This design was run with a modified .lib file in place of the original IHP SG13G2 PDK's. Gate delays, capacitances and power were changed (see the excerpt below), so these are not the results of the original IHP SG13G2. The PDK's .lef, .gds and wire RC files are unchanged.

--- config.mk ---
export PLATFORM = ihp-sg13g2
export DESIGN_NAME = lsu_ctrl
export DESIGN_NICKNAME = d
export VERILOG_FILES = /design/src/rtl/lsu_pkg.sv /design/src/rtl/lsu_align.sv /design/src/rtl/lsu_ctrl.sv
export SDC_FILE = /design/constraint.sdc
export NUM_CORES = 1
export LEC_CHECK = 0
export BUFFER_PORTS_ARGS = -buffer_cell sg13g2_buf_4
export CORE_MARGIN = 22
export CORE_UTILIZATION = 48
export CTS_CLUSTER_SIZE = 4
export DETAILED_ROUTE_END_ITERATION = 6
export HOLD_SLACK_MARGIN = 0.15
export LIB_FILES = /design/modified/sg13g2_stdcell_typ_1p20V_25C.lib
export PLACE_DENSITY = 0.77
export SLEW_MARGIN = 20
export SYNTH_ARGS = -nofsm -noshare
export SYNTH_HDL_FRONTEND = slang
export SYNTH_SLANG_ARGS = --single-unit
export TNS_END_PERCENT = 10
--- constraint.sdc ---
create_clock -name i_clk -period 2.1 [get_ports i_clk]
set_clock_uncertainty 0.15 [all_clocks]
set_input_delay 0.42 -clock i_clk [delete_from_list [all_inputs] [get_ports i_clk]]
set_output_delay 0.42 -clock i_clk [all_outputs]
set_load 0.02 [all_outputs]
--- src/rtl/lsu_pkg.sv ---
// Shared types and constants for the load/store unit.
// Holds the access FSM states, funct3 width codes and the fault rule.
package lsu_pkg;

    typedef enum logic [2:0] {
        IDLE     = 3'd0,
        LD_REQ   = 3'd1,
        LD_RESP  = 3'd2,
        RMW_REQ  = 3'd3,
        RMW_RESP = 3'd4,
        WR       = 3'd5,
        DONE     = 3'd6
    } lsu_state_e;

    localparam logic [2:0] F3_B  = 3'b000;
    localparam logic [2:0] F3_H  = 3'b001;
    localparam logic [2:0] F3_W  = 3'b010;
    localparam logic [2:0] F3_BU = 3'b100;
    localparam logic [2:0] F3_HU = 3'b101;

    function automatic logic f_is_fault(
        input logic       we,
        input logic [2:0] f3,
        input logic [1:0] off
    );
        logic flt;
        flt = 1'b0;
        unique case (f3)
            F3_B, F3_BU: flt = 1'b0;
            F3_H, F3_HU: flt = off[0];
            F3_W:        flt = (off != 2'b00);
            default:     flt = 1'b1;
        endcase
        // Unsigned codes only make sense for loads
        if (we && f3[2]) begin
            flt = 1'b1;
        end
        return flt;
    endfunction

endpackage

--- src/rtl/lsu_align.sv ---
// Lane alignment: load extract/extend and sub-word store merge.
// Purely combinational; little-endian byte lanes.
module lsu_align
    import lsu_pkg::*;
#(
    parameter int DATA_W = 32
) (
    input  logic [DATA_W-1:0] i_word,
    input  logic [15:0]       i_wdata,
    input  logic [1:0]        i_off,
    input  logic [2:0]        i_funct3,
    output logic [DATA_W-1:0] o_ld_res,
    output logic [DATA_W-1:0] o_st_word
);

    logic [DATA_W-1:0] w_sh;
    logic [7:0]        w_b;
    logic [15:0]       w_h;

    always_comb begin
        w_sh     = i_word >> {i_off, 3'b000};
        w_b      = w_sh[7:0];
        w_h      = w_sh[15:0];
        o_ld_res = i_word;
        unique case (i_funct3)
            F3_B:    o_ld_res = {{24{w_b[7]}}, w_b};
            F3_BU:   o_ld_res = {24'h0, w_b};
            F3_H:    o_ld_res = {{16{w_h[15]}}, w_h};
            F3_HU:   o_ld_res = {16'h0, w_h};
            default: o_ld_res = i_word;
        endcase
    end

    always_comb begin
        o_st_word = i_word;
        unique case (i_funct3)
            F3_B:    o_st_word[{i_off, 3'b000} +: 8] = i_wdata[7:0];
            F3_H:    o_st_word[{i_off[1], 4'b0000} +: 16] = i_wdata;
            default: o_st_word = i_word;
        endcase
    end

endmodule

--- src/rtl/lsu_ctrl.sv ---
// Load/store initiator for a single-port word-wide data memory.
// Sub-word stores run read-modify-write; faults skip memory.
module lsu_ctrl
    import lsu_pkg::*;
#(
    parameter int ADDR_W = 32,
    parameter int DATA_W = 32
) (
    input  logic              i_clk,
    input  logic              i_reset,
    input  logic              i_req,
    input  logic              i_we,
    input  logic [2:0]        i_funct3,
    input  logic [ADDR_W-1:0] i_addr,
    input  logic [DATA_W-1:0] i_wdata,
    output logic              o_stall,
    output logic              o_ld_valid,
    output logic [DATA_W-1:0] o_ld_data,
    output logic              o_fault,
    output logic [ADDR_W-1:0] o_lsu_addr,
    output logic [DATA_W-1:0] o_st_data,
    output logic              o_lsu_wren,
    input  logic [DATA_W-1:0] i_ld_data
);

    lsu_state_e        r_state;
    lsu_state_e        w_state_nxt;
    logic [1:0]        r_off;
    logic [2:0]        r_f3;
    logic [15:0]       r_wdata;
    logic              r_ld_valid;
    logic [DATA_W-1:0] r_ld_data;
    logic              r_fault;
    logic [ADDR_W-1:0] r_lsu_addr;
    logic [DATA_W-1:0] r_st_data;
    logic              r_lsu_wren;

    logic              w_acc;
    logic              w_ld_valid_n;
    logic [DATA_W-1:0] w_ld_data_n;
    logic              w_fault_n;
    logic [ADDR_W-1:0] w_lsu_addr_n;
    logic [DATA_W-1:0] w_st_data_n;
    logic              w_lsu_wren_n;
    logic [ADDR_W-1:0] w_waddr;
    logic [DATA_W-1:0] w_ld_res;
    logic [DATA_W-1:0] w_st_word;

    assign w_waddr = {i_addr[ADDR_W-1:2], 2'b00};

    lsu_align #(
        .DATA_W(DATA_W)
    ) u_align (
        .i_word   (i_ld_data),
        .i_wdata  (r_wdata),
        .i_off    (r_off),
        .i_funct3 (r_f3),
        .o_ld_res (w_ld_res),
        .o_st_word(w_st_word)
    );

    always_ff @(posedge i_clk) begin
        if (i_reset) begin
            r_state    <= IDLE;
            r_off      <= 2'b00;
            r_f3       <= 3'b000;
            r_wdata    <= 16'h0;
            r_ld_valid <= 1'b0;
            r_ld_data  <= '0;
            r_fault    <= 1'b0;
            r_lsu_addr <= '0;
            r_st_data  <= '0;
            r_lsu_wren <= 1'b0;
        end else begin
            r_state    <= w_state_nxt;
            r_ld_valid <= w_ld_valid_n;
            r_ld_data  <= w_ld_data_n;
            r_fault    <= w_fault_n;
            r_lsu_addr <= w_lsu_addr_n;
            r_st_data  <= w_st_data_n;
            r_lsu_wren <= w_lsu_wren_n;
            if (w_acc) begin
                r_off   <= i_addr[1:0];
                r_f3    <= i_funct3;
                r_wdata <= i_wdata[15:0];
            end
        end
    end

    // Outputs for the next state are computed here and registered
    always_comb begin
        w_state_nxt  = r_state;
        w_acc        = 1'b0;
        w_ld_valid_n = 1'b0;
        w_fault_n    = 1'b0;
        w_ld_data_n  = r_ld_data;
        w_lsu_addr_n = r_lsu_addr;
        w_st_data_n  = r_st_data;
        w_lsu_wren_n = 1'b0;
        unique case (r_state)
            IDLE: begin
                if (i_req) begin
                    w_acc = 1'b1;
                    if (f_is_fault(i_we, i_funct3, i_addr[1:0])) begin
                        w_state_nxt = DONE;
                        w_fault_n   = 1'b1;
                        w_ld_data_n = '0;
                    end else if (!i_we) begin
                        w_state_nxt  = LD_REQ;
                        w_lsu_addr_n = w_waddr;
                    end else if (i_funct3 == F3_W) begin
                        w_state_nxt  = WR;
                        w_lsu_addr_n = w_waddr;
                        w_st_data_n  = i_wdata;
                        w_lsu_wren_n = 1'b1;
                    end else begin
                        w_state_nxt  = RMW_REQ;
                        w_lsu_addr_n = w_waddr;
                    end
                end
            end
            LD_REQ:  w_state_nxt = LD_RESP;
            LD_RESP: begin
                w_state_nxt  = DONE;
                w_ld_valid_n = 1'b1;
                w_ld_data_n  = w_ld_res;
            end
            RMW_REQ: w_state_nxt = RMW_RESP;
            RMW_RESP: begin
                w_state_nxt  = WR;
                w_st_data_n  = w_st_word;
                w_lsu_wren_n = 1'b1;
            end
            WR:      w_state_nxt = DONE;
            DONE:    w_state_nxt = IDLE;
            default: w_state_nxt = IDLE;
        endcase
    end

    assign o_stall = (r_state == LD_REQ) || (r_state == LD_RESP) ||
                     (r_state == RMW_REQ) || (r_state == RMW_RESP) ||
                     (r_state == WR) || ((r_state == IDLE) && i_req);

    assign o_ld_valid = r_ld_valid;
    assign o_ld_data  = r_ld_data;
    assign o_fault    = r_fault;
    assign o_lsu_addr = r_lsu_addr;
    assign o_st_data  = r_st_data;
    assign o_lsu_wren = r_lsu_wren;

endmodule

--- ihp-sg13g2_excerpts/config.mk ---
# From ihp-sg13g2/config.mk (excerpt)
# The design's config.mk overrides what is set with ?=.
export DONT_USE_CELLS += \
sg13g2_lgcp_1 \
sg13g2_sighold \
sg13g2_slgcp_1 \
sg13g2_dfrbp_2
export IO_PLACER_V ?= Metal2
export IO_PLACER_H ?= Metal3
export CORE_MARGIN ?= 17.5
export PLACE_DENSITY ?= 0.65
export MIN_ROUTING_LAYER    ?= Metal2
export MAX_ROUTING_LAYER    ?= Metal5
--- ihp-sg13g2_excerpts/tech.lef ---
# From ihp-sg13g2/lef/sg13g2_tech.lef (excerpt)
LAYER Metal2
  TYPE ROUTING ;
  DIRECTION VERTICAL ;
  PITCH 0.48 ;
  WIDTH 0.20 ;
END Metal2
LAYER Metal3
  TYPE ROUTING ;
  DIRECTION HORIZONTAL ;
  PITCH 0.42 ;
  WIDTH 0.20 ;
END Metal3
LAYER Metal4
  TYPE ROUTING ;
  DIRECTION VERTICAL ;
  PITCH 0.48 ;
  WIDTH 0.20 ;
END Metal4
LAYER Metal5
  TYPE ROUTING ;
  DIRECTION HORIZONTAL ;
  PITCH 0.42 ;
  WIDTH 0.20 ;
END Metal5
# From ihp-sg13g2/lef/sg13g2_stdcell.lef (excerpt)
SITE CoreSite
  CLASS CORE ;
  SIZE 0.48 BY 3.78 ;
END CoreSite
--- ihp-sg13g2_excerpts/setRC.tcl ---
# From ihp-sg13g2/setRC.tcl (excerpt)
# kohm/um and pF/um, for estimates until the routed wires are extracted.
set_layer_rc -layer Metal2 -resistance 2.53519E-03 -capacitance 1.69121E-04
set_layer_rc -layer Metal3 -resistance 1.54329E-03 -capacitance 1.82832E-04
set_layer_rc -layer Metal4 -resistance 6.31424E-04 -capacitance 1.66454E-04
set_layer_rc -layer Metal5 -resistance 6.84051E-04 -capacitance 8.57431E-05
set_wire_rc -signal -resistance 2.07259E-03 -capacitance 1.73072E-04
set_wire_rc -clock -resistance 2.48603E-03 -capacitance 1.44812E-04
--- ihp-sg13g2_excerpts/modified/cells.lib ---
/* modified .lib (not the original values) */
/* An excerpt, not the whole library; the values are the modified ones that the flow read. It holds,
   for a selection of cell families, the type with the most instances after synthesis of run 1. Some
   cells of the worst setup path after layout of run 1 are included. Some of that path's arcs have
   their delay table, with only the index points near the path's slews and loads. Of an arc's
   conditions, only those that set its delay on the path are kept. Further tables are examples, with
   their first few index points only. Other cells, attributes and tables are omitted. */
/* /design/modified/sg13g2_stdcell_typ_1p20V_25C.lib (modified) */
library (sg13g2_stdcell_typ_1p20V_25C) {
  delay_model : table_lookup;
  capacitive_load_unit (1,pf);
  leakage_power_unit : "1pW";
  time_unit : "1ns";
  voltage_unit : "1V";
  nom_voltage : 1.2;
  power_lut_template (POWER_7x7ds1) {
    variable_1 : input_transition_time;
    variable_2 : total_output_net_capacitance;
  }
  lu_table_template (TIMING_DELAY_7x7ds1) {
    variable_1 : input_net_transition;
    variable_2 : total_output_net_capacitance;
  }
  power_lut_template (passive_POWER_7x1ds1) {
    variable_1 : input_transition_time;
  }
  cell (sg13g2_a21oi_1) {
    area : 9.072;
    cell_leakage_power : 153.399;
    pin (Y) {
      direction : "output";
      function : "!((A1*A2)+B1)";
      internal_power () {
        related_pin : "B1";
        rise_power (POWER_7x7ds1) {
          index_1 ("0.0186, 0.0966, 0.174");
          index_2 ("0.001, 0.0234, 0.039");
          values ( \
            "0.00319693, 0.00383479, 0.00377594", \
            "0.00311219, 0.00348001, 0.00354848", \
            "0.00333172, 0.00337089, 0.00345571" \
          );
        }
      }
    }
    pin (A1) {
      direction : "input";
      capacitance : 0.002381;
    }
    pin (A2) {
      direction : "input";
      capacitance : 0.0024091;
    }
    pin (B1) {
      direction : "input";
      capacitance : 0.00227385;
    }
  }
  cell (sg13g2_a221oi_1) {
    area : 14.5152;
    pin (Y) {
      direction : "output";
      function : "!((A1*A2)+(B1*B2)+C1)";
      timing () {
        related_pin : "A2";
        timing_sense : negative_unate;
        timing_type : combinational;
        when : "(A1 * !B1 * !B2 * !C1)";
        cell_fall (TIMING_DELAY_7x7ds1) {
          index_1 ("0.3294, 0.6408, 1.263");
          index_2 ("0.001, 0.0234, 0.039");
          values ( \
            "0.230499, 0.440301, 0.556544", \
            "0.31003, 0.5801, 0.718889", \
            "0.416498, 0.788795, 0.966525" \
          );
        }
      }
    }
    pin (A1) {
      direction : "input";
      capacitance : 0.00234357;
    }
    pin (A2) {
      direction : "input";
      capacitance : 0.00237195;
    }
    pin (B1) {
      direction : "input";
      capacitance : 0.00231038;
    }
    pin (B2) {
      direction : "input";
      capacitance : 0.00238627;
    }
    pin (C1) {
      direction : "input";
      capacitance : 0.00225616;
    }
  }
  cell (sg13g2_and2_1) {
    area : 9.072;
    cell_leakage_power : 216.048;
    pin (X) {
      direction : "output";
      function : "(A*B)";
      timing () {
        related_pin : "A";
        timing_sense : positive_unate;
        timing_type : combinational;
        cell_rise (TIMING_DELAY_7x7ds1) {
          index_1 ("0.0186, 0.0966, 0.174");
          index_2 ("0.001, 0.0234, 0.039");
          values ( \
            "0.0848608, 0.172905, 0.228845", \
            "0.126064, 0.215354, 0.271196", \
            "0.153102, 0.24345, 0.299581" \
          );
        }
      }
    }
    pin (A) {
      direction : "input";
      capacitance : 0.00190692;
    }
    pin (B) {
      direction : "input";
      capacitance : 0.00190209;
    }
  }
  cell (sg13g2_buf_1) {
    area : 7.2576;
    cell_leakage_power : 108.111;
    pin (X) {
      direction : "output";
      function : "A";
    }
    pin (A) {
      direction : "input";
      capacitance : 0.00178808;
    }
  }
  cell (sg13g2_buf_2) {
    area : 9.072;
    pin (X) {
      direction : "output";
      function : "A";
      timing () {
        related_pin : "A";
        timing_sense : positive_unate;
        timing_type : combinational;
        cell_fall (TIMING_DELAY_7x7ds1) {
          index_1 ("0.0186, 0.0966, 0.174");
          index_2 ("0.001, 0.0468");
          values ( \
            "0.093403, 0.187529", \
            "0.148913, 0.245028", \
            "0.185408, 0.284438" \
          );
        }
      }
    }
    pin (A) {
      direction : "input";
      capacitance : 0.00206922;
    }
  }
  cell (sg13g2_dfrbpq_1) {
    area : 48.9888;
    cell_leakage_power : 673.881;
    pin (Q) {
      direction : "output";
      function : "IQ";
    }
    pin (CLK) {
      direction : "input";
      capacitance : 0.00227114;
      internal_power () {
        rise_power (passive_POWER_7x1ds1) {
          index_1 ("0.0186, 0.0966");
          values ( \
            "0.0141399, 0.0136454" \
          );
        }
      }
    }
    pin (D) {
      direction : "input";
      capacitance : 0.00116409;
    }
    pin (RESET_B) {
      direction : "input";
      capacitance : 0.00417106;
    }
    ff (IQ,IQN) {
      clear : "RESET_B'";
      clocked_on : "CLK";
      next_state : "D";
    }
  }
  cell (sg13g2_dfrbpq_2) {
    area : 50.8032;
    pin (Q) {
      direction : "output";
      function : "IQ";
      timing () {
        related_pin : "CLK";
        timing_sense : non_unate;
        timing_type : rising_edge;
        cell_fall (TIMING_DELAY_7x7ds1) {
          index_1 ("0.0186, 0.0966, 0.174");
          index_2 ("0.001, 0.0468");
          values ( \
            "0.218503, 0.300211", \
            "0.267729, 0.349343", \
            "0.300891, 0.382499" \
          );
        }
      }
    }
    pin (CLK) {
      direction : "input";
      capacitance : 0.00227883;
    }
    pin (D) {
      direction : "input";
      capacitance : 0.00116709;
    }
    pin (RESET_B) {
      direction : "input";
      capacitance : 0.00420719;
    }
    ff (IQ,IQN) {
      clear : "RESET_B'";
      clocked_on : "CLK";
      next_state : "D";
    }
  }
  cell (sg13g2_inv_1) {
    area : 5.4432;
    cell_leakage_power : 55.4428;
    pin (Y) {
      direction : "output";
      function : "!(A)";
      timing () {
        related_pin : "A";
        timing_sense : negative_unate;
        timing_type : combinational;
        cell_rise (TIMING_DELAY_7x7ds1) {
          index_1 ("0.0186, 0.0966, 0.174");
          index_2 ("0.001, 0.0234");
          values ( \
            "0.0224155, 0.0925376", \
            "0.0434184, 0.138843", \
            "0.0539106, 0.175523" \
          );
        }
      }
    }
    pin (A) {
      direction : "input";
      capacitance : 0.00220794;
    }
  }
  cell (sg13g2_mux2_1) {
    area : 18.144;
    cell_leakage_power : 290.68;
    pin (X) {
      direction : "output";
      function : "(!S*A0)+(S*A1)";
      timing () {
        related_pin : "A0";
        timing_sense : positive_unate;
        timing_type : combinational;
        cell_rise (TIMING_DELAY_7x7ds1) {
          index_1 ("0.0186, 0.0966");
          index_2 ("0.001, 0.0234");
          values ( \
            "0.122865, 0.232691", \
            "0.178094, 0.288438" \
          );
        }
      }
    }
    pin (A0) {
      direction : "input";
      capacitance : 0.00197419;
    }
    pin (A1) {
      direction : "input";
      capacitance : 0.00204807;
    }
    pin (S) {
      direction : "input";
      capacitance : 0.00358572;
    }
  }
  cell (sg13g2_nand2_1) {
    area : 7.2576;
    cell_leakage_power : 90.9951;
    pin (Y) {
      direction : "output";
      function : "!(A*B)";
      internal_power () {
        related_pin : "B";
        rise_power (POWER_7x7ds1) {
          index_1 ("0.0186, 0.0966, 0.174");
          index_2 ("0.001, 0.0234, 0.039");
          values ( \
            "0.00253196, 0.00272346, 0.00269143", \
            "0.00233394, 0.00254677, 0.00255351", \
            "0.00248495, 0.00246672, 0.00251489" \
          );
        }
      }
    }
    pin (A) {
      direction : "input";
      capacitance : 0.00282821;
    }
    pin (B) {
      direction : "input";
      capacitance : 0.00291856;
    }
  }
  cell (sg13g2_nand2_2) {
    area : 10.8864;
    pin (Y) {
      direction : "output";
      function : "!(A*B)";
      timing () {
        related_pin : "B";
        timing_sense : negative_unate;
        timing_type : combinational;
        cell_fall (TIMING_DELAY_7x7ds1) {
          index_1 ("0.0966, 0.174, 0.3294");
          index_2 ("0.001, 0.0468, 0.078");
          values ( \
            "0.101519, 0.301171, 0.420129", \
            "0.125186, 0.357014, 0.481362", \
            "0.154765, 0.448697, 0.587971" \
          );
        }
      }
    }
    pin (A) {
      direction : "input";
      capacitance : 0.00547979;
    }
    pin (B) {
      direction : "input";
      capacitance : 0.00559887;
    }
  }
  cell (sg13g2_nor2_2) {
    area : 10.8864;
    pin (Y) {
      direction : "output";
      function : "!(A+B)";
      timing () {
        related_pin : "B";
        timing_sense : negative_unate;
        timing_type : combinational;
        cell_rise (TIMING_DELAY_7x7ds1) {
          index_1 ("0.0186, 0.0966, 0.174");
          index_2 ("0.039, 0.0648");
          values ( \
            "0.298648, 0.452708", \
            "0.370646, 0.525784", \
            "0.437596, 0.597007" \
          );
        }
      }
    }
    pin (A) {
      direction : "input";
      capacitance : 0.00412036;
    }
    pin (B) {
      direction : "input";
      capacitance : 0.00397907;
    }
  }
  cell (sg13g2_nor3_1) {
    area : 9.072;
    cell_leakage_power : 105.543;
    pin (Y) {
      direction : "output";
      function : "!(A+B+C)";
    }
    pin (A) {
      direction : "input";
      capacitance : 0.0021378;
    }
    pin (B) {
      direction : "input";
      capacitance : 0.0021458;
    }
    pin (C) {
      direction : "input";
      capacitance : 0.00205812;
    }
  }
  cell (sg13g2_nor3_2) {
    area : 16.3296;
    pin (Y) {
      direction : "output";
      function : "!(A+B+C)";
      timing () {
        related_pin : "A";
        timing_sense : negative_unate;
        timing_type : combinational;
        cell_rise (TIMING_DELAY_7x7ds1) {
          index_1 ("0.0186, 0.0966");
          index_2 ("0.001, 0.0468");
          values ( \
            "0.14383, 0.565497", \
            "0.195474, 0.621854" \
          );
        }
      }
    }
    pin (A) {
      direction : "input";
      capacitance : 0.00408938;
    }
    pin (B) {
      direction : "input";
      capacitance : 0.00408378;
    }
    pin (C) {
      direction : "input";
      capacitance : 0.00395601;
    }
  }
  cell (sg13g2_o21ai_1) {
    area : 9.072;
    cell_leakage_power : 138.038;
    pin (Y) {
      direction : "output";
      function : "!((A1+A2)*B1)";
      timing () {
        related_pin : "A1";
        timing_sense : negative_unate;
        timing_type : combinational;
        cell_rise (TIMING_DELAY_7x7ds1) {
          index_1 ("0.0186, 0.0966");
          index_2 ("0.001, 0.0234, 0.039");
          values ( \
            "0.0755309, 0.252699, 0.374012", \
            "0.107744, 0.289316, 0.410949" \
          );
        }
      }
    }
    pin (A1) {
      direction : "input";
      capacitance : 0.00273096;
    }
    pin (A2) {
      direction : "input";
      capacitance : 0.00270589;
    }
    pin (B1) {
      direction : "input";
      capacitance : 0.0025998;
    }
  }
  cell (sg13g2_or2_1) {
    area : 9.072;
    cell_leakage_power : 171.194;
    pin (X) {
      direction : "output";
      function : "(A+B)";
      timing () {
        related_pin : "A";
        timing_sense : positive_unate;
        timing_type : combinational;
        cell_fall (TIMING_DELAY_7x7ds1) {
          index_1 ("0.0186, 0.0966");
          index_2 ("0.001, 0.0234, 0.039");
          values ( \
            "0.176184, 0.299014, 0.367468", \
            "0.231967, 0.35636, 0.424874" \
          );
        }
      }
    }
    pin (A) {
      direction : "input";
      capacitance : 0.00180219;
    }
    pin (B) {
      direction : "input";
      capacitance : 0.0016769;
    }
  }
  cell (sg13g2_tiehi) {
    area : 7.2576;
    cell_leakage_power : 67.9373;
    pin (L_HI) {
      direction : "output";
      function : "1";
    }
  }
}
# results with the modified .lib
; ---- The excerpt's cells in the synthesized netlist of run 1
[synth_cells_by_type]
columns = cell_type, n, area_um2
row1 = nand2_1, 122, 885.4
row2 = dfrbpq_1, 121, 5927.6
row3 = a21oi_1, 97, 880.0
row4 = inv_1, 64, 348.4
row5 = a221oi_1, 59, 856.4
row6 = buf_1, 51, 370.1
row7 = nor3_1, 26, 235.9
row8 = o21ai_1, 26, 235.9
row9 = mux2_1, 24, 435.5
row10 = buf_2, 14, 127.0
row11 = and2_1, 7, 63.5
row12 = or2_1, 5, 45.4
row13 = nor2_2, 3, 32.7
row14 = nor3_2, 2, 32.7
row15 = nand2_2, 1, 10.9
row16 = tiehi, 1, 7.3
row17 = other types (16), 114, 1298.7
row18 = total, 737, 11793.2

; ---- Slew, load and delay along the final worst setup path of run 1
; Extracted parasitics: loads include the wires, and delays are computed at the effective capacitance, not at the whole load.
[layout_path_start]
path_kind = register to register
launch_clock_arrival_ns = 0.5594
[layout_path_arcs]
columns = cell_type, arc, edge_in_out, input_wire_delay_ns, in_slew_ns, fanout, output_load_pF, arc_delay_ns, t_out_ns
row1 = dfrbpq_2, CLK -> Q, rise -> fall, 0.0000, 0.0340, 4, 0.0144, 0.2521, 0.8115
row2 = buf_1, A -> X, fall -> fall, 0.0001, 0.0461, 2, 0.0062, 0.1182, 0.9298
row3 = or2_1, A -> X, fall -> fall, 0.0000, 0.0448, 2, 0.0081, 0.2341, 1.1640
row4 = buf_2, A -> X, fall -> fall, 0.0001, 0.0793, 2, 0.0117, 0.1590, 1.3231
row5 = nor3_2, A -> Y, fall -> rise, 0.0001, 0.0488, 2, 0.0122, 0.2672, 1.5903
row6 = nand2_2, B -> Y, rise -> fall, 0.0002, 0.2281, 2, 0.0151, 0.2133, 1.8038
row7 = nor2_2, B -> Y, fall -> rise, 0.0002, 0.1373, 5, 0.0422, 0.4243, 2.2283
row8 = a221oi_1, A2 -> Y, rise -> fall, 0.0018, 0.4004, 1, 0.0039, 0.2779, 2.5080
[layout_capture]
t_arrival_ns = 2.5080
required_ns = 2.2879
setup_slack_ns = -0.2202

# results with the modified .lib
==> results.cfg, run 1 <==
[run_status]
status = complete, but fails checks
violations = max-fanout violations, negative setup slack

[final_layout]
drive_above_1_share = 0.293
multi_input_area_sq_mm = 0.00508
layout.nets = 1376
fillCellCount = 871
diodes = 0
final_cell_mix = buf_4, tiehi, dfrbpq_1
seqCellArea_sq_mm = 0.00593
final_cells = 1278
final_common_cell = buf_4
syn2layout_area_growth_pct = 67.3
fin_util = 0.814

[worst_setup_path]
cp.arrival_ns = 2.51
cp-start-kind = flop
critical_path.top_delay_family = simple AND/OR/NAND/NOR gates
worst-path-buf-inv = 2
crit_type = flop to flop
cp_slowest_cell = nor2_2
critPathMaxStageDelay_ns = 0.42
required_ns = 2.29
crit_chain = buf_1 > or2_1 > buf_2 > nor3_2 > nand2_2 > nor2_2 > a221oi_1
crit_path_end_kind = flop
path_max_fanout = 5

[synthesis]
ys_seq_elements = 121
synth_area_sq_mm = 0.0118
synth.yosys.warnings = 1
avgSynthCellArea_sq_um = 16.0
seq_area_frac_synth = 0.503
syn_inst = 737
synth_cell_type_count = 32

[cts]
clkSlewWorstSetupHoldPaths_ns = 0.04
clock_path_buffers = 3
clock-root-buffer = buf_8
clkSinkCount = 121
cts_max_level = 5
insertion_delay_ns = 0.56
cts_buffers = 49
cts_tree = done

[die]
dieArea_sq_mm = 0.0403
rows = 41
tap_cells = 0
initial_core_util = 0.486
die_h_um = 201
die_w_um = 201
io_pins = 203
coreArea_sq_mm = 0.0243

[place]
hpwl_um = 26600
gp_congestion = 0.563
dp.cells = 1116
io_buffers = 200

[route]
wl_per_cell_um = 29.9
finalWirelength_um = 38200
routed_via_density = 5.90
drtIter0Drc = 625
drc = 0
drt_first_pass_iters = 5
vias = 7540
ant_nets = 0

[power_and_ir_drop]
p_leak_uw = 0.553
power_uw = 10700
ir_drop_mv = 55.9
p_per_area_mw_per_mm2 = 542

[sta]
hold_viol = 0
drv_fanout = 1
slew_headroom = 0.816
setup_slack_ns = -0.220
fin_crit_sh = 1.10
fmax_mhz = 431
slew_viol_final = 0
period_minus_slack_ns = 2.32
rsz0062_at_grt = yes
tightest_slew_ns = 0.461
holdWs_ns = 0.171
finalSetupViolations = 72

[worst_hold_path]
min_path_type = input pin to flop

[global_routing]
grt_pass1_vias = 7480
grt.overflow.total = 0
antenna_found_initial = 0
grt_usage = 0.122
grt_pass1_wl_um = 54700
grt_max_degree = 17

[run]
cap_viol_max_count = 0
worst paths after layout:
kind                      start            end  slack, ns  depth (start not counted)
hold reg to reg    o_ld_data[1]   o_ld_data[1]       0.24                          2
hold / removal    i_ld_data[15]  o_st_data[15]       0.17                          3
setup / recovery     r_state[0]  o_st_data[26]      -0.22                          7
setup reg to reg     r_state[0]  o_st_data[26]      -0.22                          7
state kept, by name (all words and copies together) (netlist names), 2 cells and up:
name	count
r_off	2
r_state	3
o_ld_data	32
o_lsu_addr	30
r_f3	3
o_st_data	32
r_wdata	16
worst min-delay path, stage by stage:
cell	delay [ns]
buf_4	0.12
a221oi_1	0.15
a221oi_1	0.10
final cells by class:
| cell class | instances | share of cell area |
|---|---|---|
| Sequential cell | 121 | 0.301 |
| Timing Repair Buffer | 438 | 0.301 |
| Multi-Input combinational cell | 476 | 0.257 |
| Clock buffer | 49 | 0.0762 |
| Tie cell | 123 | 0.0452 |
| Inverter | 64 | 0.0177 |
| Clock inverter | 7 | 0.00193 |
stage by stage:
step | area (sq um) | TNS [ns] | worst slack [ns]
after floorplan | 12700 | -2.42 | -0.125
after detailed placement | 15900 | -35.77 | -0.751
after global placement | 15900 | -29.67 | -0.497
after global routing | 19700 | -14.50 | -0.298
after CTS | 19100 | -0.696 | -0.209
final | 19700 | -3.71 | -0.220
report_power, final:
part           switching (uW)  internal, uW
Clock                     789          3520
Sequential                103          4420
Combinational             715          1150
synth_stat cells:
cell	number	area, sq um
and3_1	1	12.7
nor3_1	26	236
nor4_2	3	65.3
or3_1	1	12.7
nor2_2	3	32.7
and2_1	7	63.5
inv_1	64	348
buf_8	5	118
o21ai_1	26	236
nand3b_1	2	25.4
a21oi_1	97	880
or2_1	5	45.4
a221oi_1	59	856
nor2_1	16	116
nand2_2	1	10.9
nand4_1	4	43.5
nand2_1	122	885
mux2_1	24	435
buf_1	51	370
buf_4	4	58.1
or4_1	1	14.5
tielo	1	7.26
a22oi_1	10	108
nand2b_1	7	63.5
nor2b_1	14	127
nor3_2	2	32.7
nor4_1	13	142
a21o_1	26	330
tiehi	1	7.26
dfrbpq_1	121	5930
buf_2	14	127
nand3_1	6	54.4
what timing repair did:
action | 4_1_cts | 5_1_grt
gates cloned | 0 | 0
pin swaps | 12 | 43
hold buffers | 86 | 1
endpoints found under the hold margin | 91 | 1
gates resized for setup | 29 | 90
setup buffers | 16 | 5
endpoints found under the setup margin | 92 | 113
logic make-up (layout without fill, tap and decap cells):
| group | after synthesis | in the layout | synth area share |
|---|---|---|---|
| and+or+nand+nor | 234 | 234 | 0.168 |
| AOI/OAI and AO/OA | 218 | 218 | 0.204 |
| buffers and inverters | 138 | 558 | 0.0866 |
| DFF | 121 | 121 | 0.503 |
| muxes | 24 | 24 | 0.0369 |
| other | 2 | 123 | 0.00123 |
metal layers:
metal | vias up | routed length [um] | part of all wire | track usage
Metal1 | 3635 | - | - | -
Metal2 | 3459 | 20100 | 0.53 | 0.328
Metal3 | 442 | 14800 | 0.39 | 0.170
Metal4 | 4 | 3330 | 0.087 | 0.0108
Metal5 | - | 11 | 0.00029 | 0
Power figures use the tool's default switching activity.
==> run 2, diff against run 1 <==
- SKIP_LAST_GASP: default -> 1
# results with the modified .lib
==> run 2 against run 1 <==
Combinational power decreased by 6%. Sequential power about the same. Design area decreased by 2.4%. Register-to-register slack got worse by 0.03 ns. Largest power group unchanged. Sequential cell count unchanged. Critical path type unchanged. Sequential share of layout area increased by 0.72 points. Fmax decreased by 1.4%. Total power decreased by 1.3%. Non-clock buffer count decreased by 5. Wire length decreased by 3.6%. Count of clock-buffer cells in the layout unchanged. First-iteration DRC count decreased by 11%. The flow still finishes with violations (max-fanout violations, negative setup slack).
==> results.cfg, run 2 (same netlist as run 1, synthesis figures left out) <==
[power_and_ir_drop]
swShare = 0.149
p_comb_frac = 0.166
p_switching_uw = 1570
pwr-share-clk = 0.407
p_leak_uw = 0.563
seq_power_share = 0.427
ir_drop_mv = 23.5
p_int_uw = 8990
p_per_area_mw_per_mm2 = 548

[route]
wl_per_cell_um = 28.9
wl_metal2_um = 19500
vias = 7354
finalWirelength_um = 36800
routed_via_density = 5.78
ant_nets = 0
drc = 0
wl_metal4_um = 2900
drt_first_pass_iters = 4
wl_metal3_um = 14400
drtIter0Drc = 556

[cts]
cts_buffers = 49
cts_max_level = 5
clkSinkCount = 121
cts_tree = done
clkSlewWorstSetupHoldPaths_ns = 0.04
clock-root-buffer = buf_8
insertion_delay_ns = 0.56
clock_path_buffers = 3

[place]
hpwl_um = 26600
io_buffers = 200
gp_congestion = 0.563
place_ws_ns = -0.751

[sta]
drv_fanout = 1
fin_crit_sh = 1.12
fmax_mhz = 425
hold_viol = 0
slew_headroom = 0.781
period_minus_slack_ns = 2.35
tns_ns = -6.87
slew_viol_final = 0
setup_slack_ns = -0.254
finalSetupViolations = 100
rsz0062_at_grt = yes
tightest_slew_ns = 0.549

[worst_setup_path]
cp-start-kind = flop
cp_slowest_cell = nor3_2
worst-path-buf-inv = 0
crit_chain = nand2b_1 > nor3_2 > a221oi_1 > a21oi_1 > a21o_1
critPathMaxStageDelay_ns = 0.56
required_ns = 2.34
crit_type = flop to flop
critical_path.top_delay_family = simple AND/OR/NAND/NOR gates
crit_path_end_kind = flop
cp.arrival_ns = 2.60
path_max_fanout = 8

[final_layout]
fin_util = 0.794
drive_above_1_share = 0.254
final_cell_mix = buf_4, nand2_1, tiehi
final_common_cell = buf_4
syn2layout_area_growth_pct = 63.4
layout.nets = 1371
diodes = 0

[worst_hold_path]
min_path_type = input pin to flop

[global_routing]
grt_pass1_wl_um = 54500
grt_pass1_vias = 7469
grt_max_degree = 17
grt_usage = 0.122
antenna_found_initial = 0
grt.overflow.total = 0

[run]
cap_viol_max_count = 0

[die]
dieArea_sq_mm = 0.0403
initial_core_util = 0.486
die_w_um = 201
coreArea_sq_mm = 0.0243
die_h_um = 201
io_pins = 203
rows = 41
tap_cells = 0

[run_status]
violations = max-fanout violations, negative setup slack
status = complete, but fails checks
## run 2: cell types whose count changed in the layout (fill, tap and decap cells not counted), moves of 3 or more
| cell | delta |
|---|---|
| a21oi_1 | +7 |
| a21oi_2 | -7 |
| buf_1 | +18 |
| buf_2 | -7 |
| buf_4 | -3 |
| buf_8 | -10 |
| nand2_1 | +10 |
| nand2_2 | -10 |
| nand2b_1 | +3 |
| nand2b_2 | -3 |
| nor3_1 | +3 |
| nor3_2 | -3 |
## run 2: per-layer routing
| layer | global-route usage | part of all wire |
|---|---|---|
| Metal3 | 0.170 | 0.39 |
| Metal5 | 0 | 0.0013 |
| Metal2 | 0.325 | 0.53 |
| Metal4 | 0.0108 | 0.079 |
## run 2: per-stage QoR
step	hold slack (ns)	power [uW]	cell area, sq um	cells
4_1_cts	0.151	10500	19100	1274
3_5_place_dp	0.231	6020	15900	1116
6_report	0.174	10600	19300	1273
2_1_floorplan	0.265	5270	12700	858
5_1_grt	0.163	10800	19300	1273
3_3_place_gp	0.233	5990	15900	1116
## run 2: cell type report
cell class | count | area (sq um)
multi-input cells | 476 | 4940
fillers | 953 | 4990
clock buffers | 49 | 1500
repair buffers | 433 | 5610
inverters | 64 | 348
tie cells | 123 | 893
flip-flops and latches | 121 | 5930
clock inverters | 7 | 38.1
## run 2: power by group through the flow
stage	combinational, uW	sequential [uW]	clock [uW]
after floorplan	643	4630	0
after global placement	1440	4550	0
after detailed placement	1460	4560	0
after CTS	1650	4510	4300
after global routing	1860	4530	4440
final	1750	4510	4300
## run 2: final timing paths
kind                                     from       endpoint  slack (ns)  depth (start not counted)
worst max-delay path                  r_f3[0]  o_ld_data[12]       -0.25                          5
worst min-delay path            i_ld_data[12]  o_st_data[12]        0.17                          3
worst max register to register        r_f3[0]  o_ld_data[12]       -0.25                          5
worst min register to register   o_ld_data[1]   o_ld_data[1]        0.24                          2
## run 2: repair_timing
item | in CTS | in global routing
hold buffers | 86 | 0
gates resized for setup | 15 | 32
setup endpoints to repair | 92 | 113
pin swaps | 8 | 15
hold endpoints to repair | 91 | 0
setup buffers | 16 | 2
## run 2: tightest hold or removal path: stages
cell	delay [ns]
buf_4	0.12
a221oi_1	0.14
a221oi_1	0.10
==> run 3, diff against run 2 <==
- CAP_MARGIN: default -> 20
- CORE_ASPECT_RATIO: default -> 0.6
- CORE_UTILIZATION: 48 -> 50
- clock period: 2.1 -> 2.3 ns (I/O delays scaled with it)
# results with the modified .lib
==> run 3 against run 2 <==
The run still ends with max-fanout violations, negative setup slack unresolved. Cell count shrank 1.4%. Sequential share of layout area rose by 0.57 points. Combinational power shrank 13%. Sequential cell count unchanged. Largest cell class unchanged. Highest routed layer unchanged.
==> results.cfg, run 3 (same netlist as run 1, synthesis figures left out) <==
[run]
cap_viol_max_count = 0

[sta]
hold_viol = 0
holdWs_ns = 0.178
fmax_mhz = 418
setup_slack_ns = -0.0924
fin_crit_sh = 1.04
tightest_slew_ns = 0.560
finalSetupViolations = 14
rsz0062_at_grt = yes
slew_headroom = 0.777
drv_fanout = 1
slew_viol_final = 0
period_minus_slack_ns = 2.39

[die]
dieArea_sq_mm = 0.0395
io_pins = 203
die_w_um = 242
die_h_um = 163
initial_core_util = 0.509
coreArea_sq_mm = 0.0232
rows = 31
tap_cells = 0

[final_layout]
layout.nets = 1353
final_common_cell = buf_4
syn2layout_area_growth_pct = 60.2
final_cell_mix = buf_4, nand2_1, dfrbpq_1, tiehi, buf_1
drive_above_1_share = 0.241
diodes = 0

[worst_setup_path]
cp-start-kind = flop
crit_type = flop to flop
crit_path_end_kind = flop
path_max_fanout = 8
required_ns = 2.54
cp.arrival_ns = 2.63

[power_and_ir_drop]
p_comb_frac = 0.159
power_uw = 9590
seq_power_share = 0.430
p_per_area_mw_per_mm2 = 508
swShare = 0.152
pwr-share-clk = 0.411
p_int_uw = 8130
p_switching_uw = 1460
p_leak_uw = 0.501
ir_drop_mv = 18.9

[route]
drc = 0
wl_metal4_um = 1410
finalWirelength_um = 36500
wl_per_cell_um = 29.1
ant_nets = 0
vias = 7099
wl_metal2_um = 18400
routed_via_density = 5.66
drtIter0Drc = 455
wl_metal3_um = 16500
drt_first_pass_iters = 5

[global_routing]
grt_usage = 0.121
grt_pass1_vias = 7427
antenna_found_initial = 0
grt.overflow.total = 0
grt_max_degree = 17
grt_pass1_wl_um = 53700

[place]
hpwl_um = 27300
gp_congestion = 0.557
io_buffers = 200

[cts]
cts_buffers = 49
clkSlewWorstSetupHoldPaths_ns = 0.03
cts_tree = done
clkSinkCount = 121
clock_path_buffers = 3
clock-root-buffer = buf_8
insertion_delay_ns = 0.55
cts_max_level = 5

[worst_hold_path]
min_path_type = input pin to flop

[run_status]
violations = max-fanout violations, negative setup slack
status = complete, but fails checks
## run 3: metal layers
metal,track usage,up-vias,part of all wire
Metal5,0.000527,-,0.0044
Metal2,0.289,3257,0.50
Metal1,-,3583,-
Metal3,0.201,242,0.45
Metal4,0.00327,17,0.039
## run 3: final timing paths
check / startpoint / endpoint / slack (ns) / depth (start not counted)
worst max register to register: r_off[1] / o_st_data[4] / -0.09 / 6
worst min-delay path: i_ld_data[7] / o_ld_data[7] / 0.18 / 4
worst max-delay path: r_off[1] / o_st_data[4] / -0.09 / 6
worst min register to register: o_ld_data[5] / o_ld_data[5] / 0.25 / 2
## run 3: timing repair
| item | 4_1_cts | 5_1_grt |
|---|---|---|
| endpoints found under the setup margin | 22 | 107 |
| gates resized for setup | 4 | 21 |
| pin swaps | 4 | 11 |
| setup buffers | 2 | 4 |
| endpoints found under the hold margin | 89 | 0 |
| hold buffers | 79 | 0 |
## run 3: power groups by stage
stage | Combinational (uW) | Sequential, uW | Clock (uW)
after global routing | 1620 | 4140 | 4060
after floorplan | 587 | 4230 | 0
after global placement | 1320 | 4160 | 0
after detailed placement | 1340 | 4160 | 0
after CTS | 1470 | 4120 | 3940
final | 1530 | 4130 | 3940
## run 3: through the flow
stage	utilization	setup slack, ns	instance area (sq um)	std cells	TNS, ns
finish	0.815	-0.0924	18900	1255	-0.607
floorplan	-	0.0236	12700	858	0
detailed placement	0.686	-0.572	15900	1114	-27.22
global route	0.815	-0.165	18900	1255	-2.92
global placement	0.686	-0.502	15900	1114	-21.36
CTS	0.809	-0.0294	18800	1251	-0.114
## run 3: final cells by class
type,count,area (sq um)
tie,123,893
sequential,121,5930
multi-input combinational,476,4890
inverter,64,348
clock inverter,7,38.1
fill,910,4280
timing repair buffer,415,5300
clock buffer,49,1500
## run 3: worst max-delay path, stage by stage, from the launching register on
cell      delay (ns)
dfrbpq_1        0.31
buf_1           0.26
nor4_1          0.54
buf_2           0.37
a21oi_1         0.17
a21oi_1         0.22
mux2_1          0.22
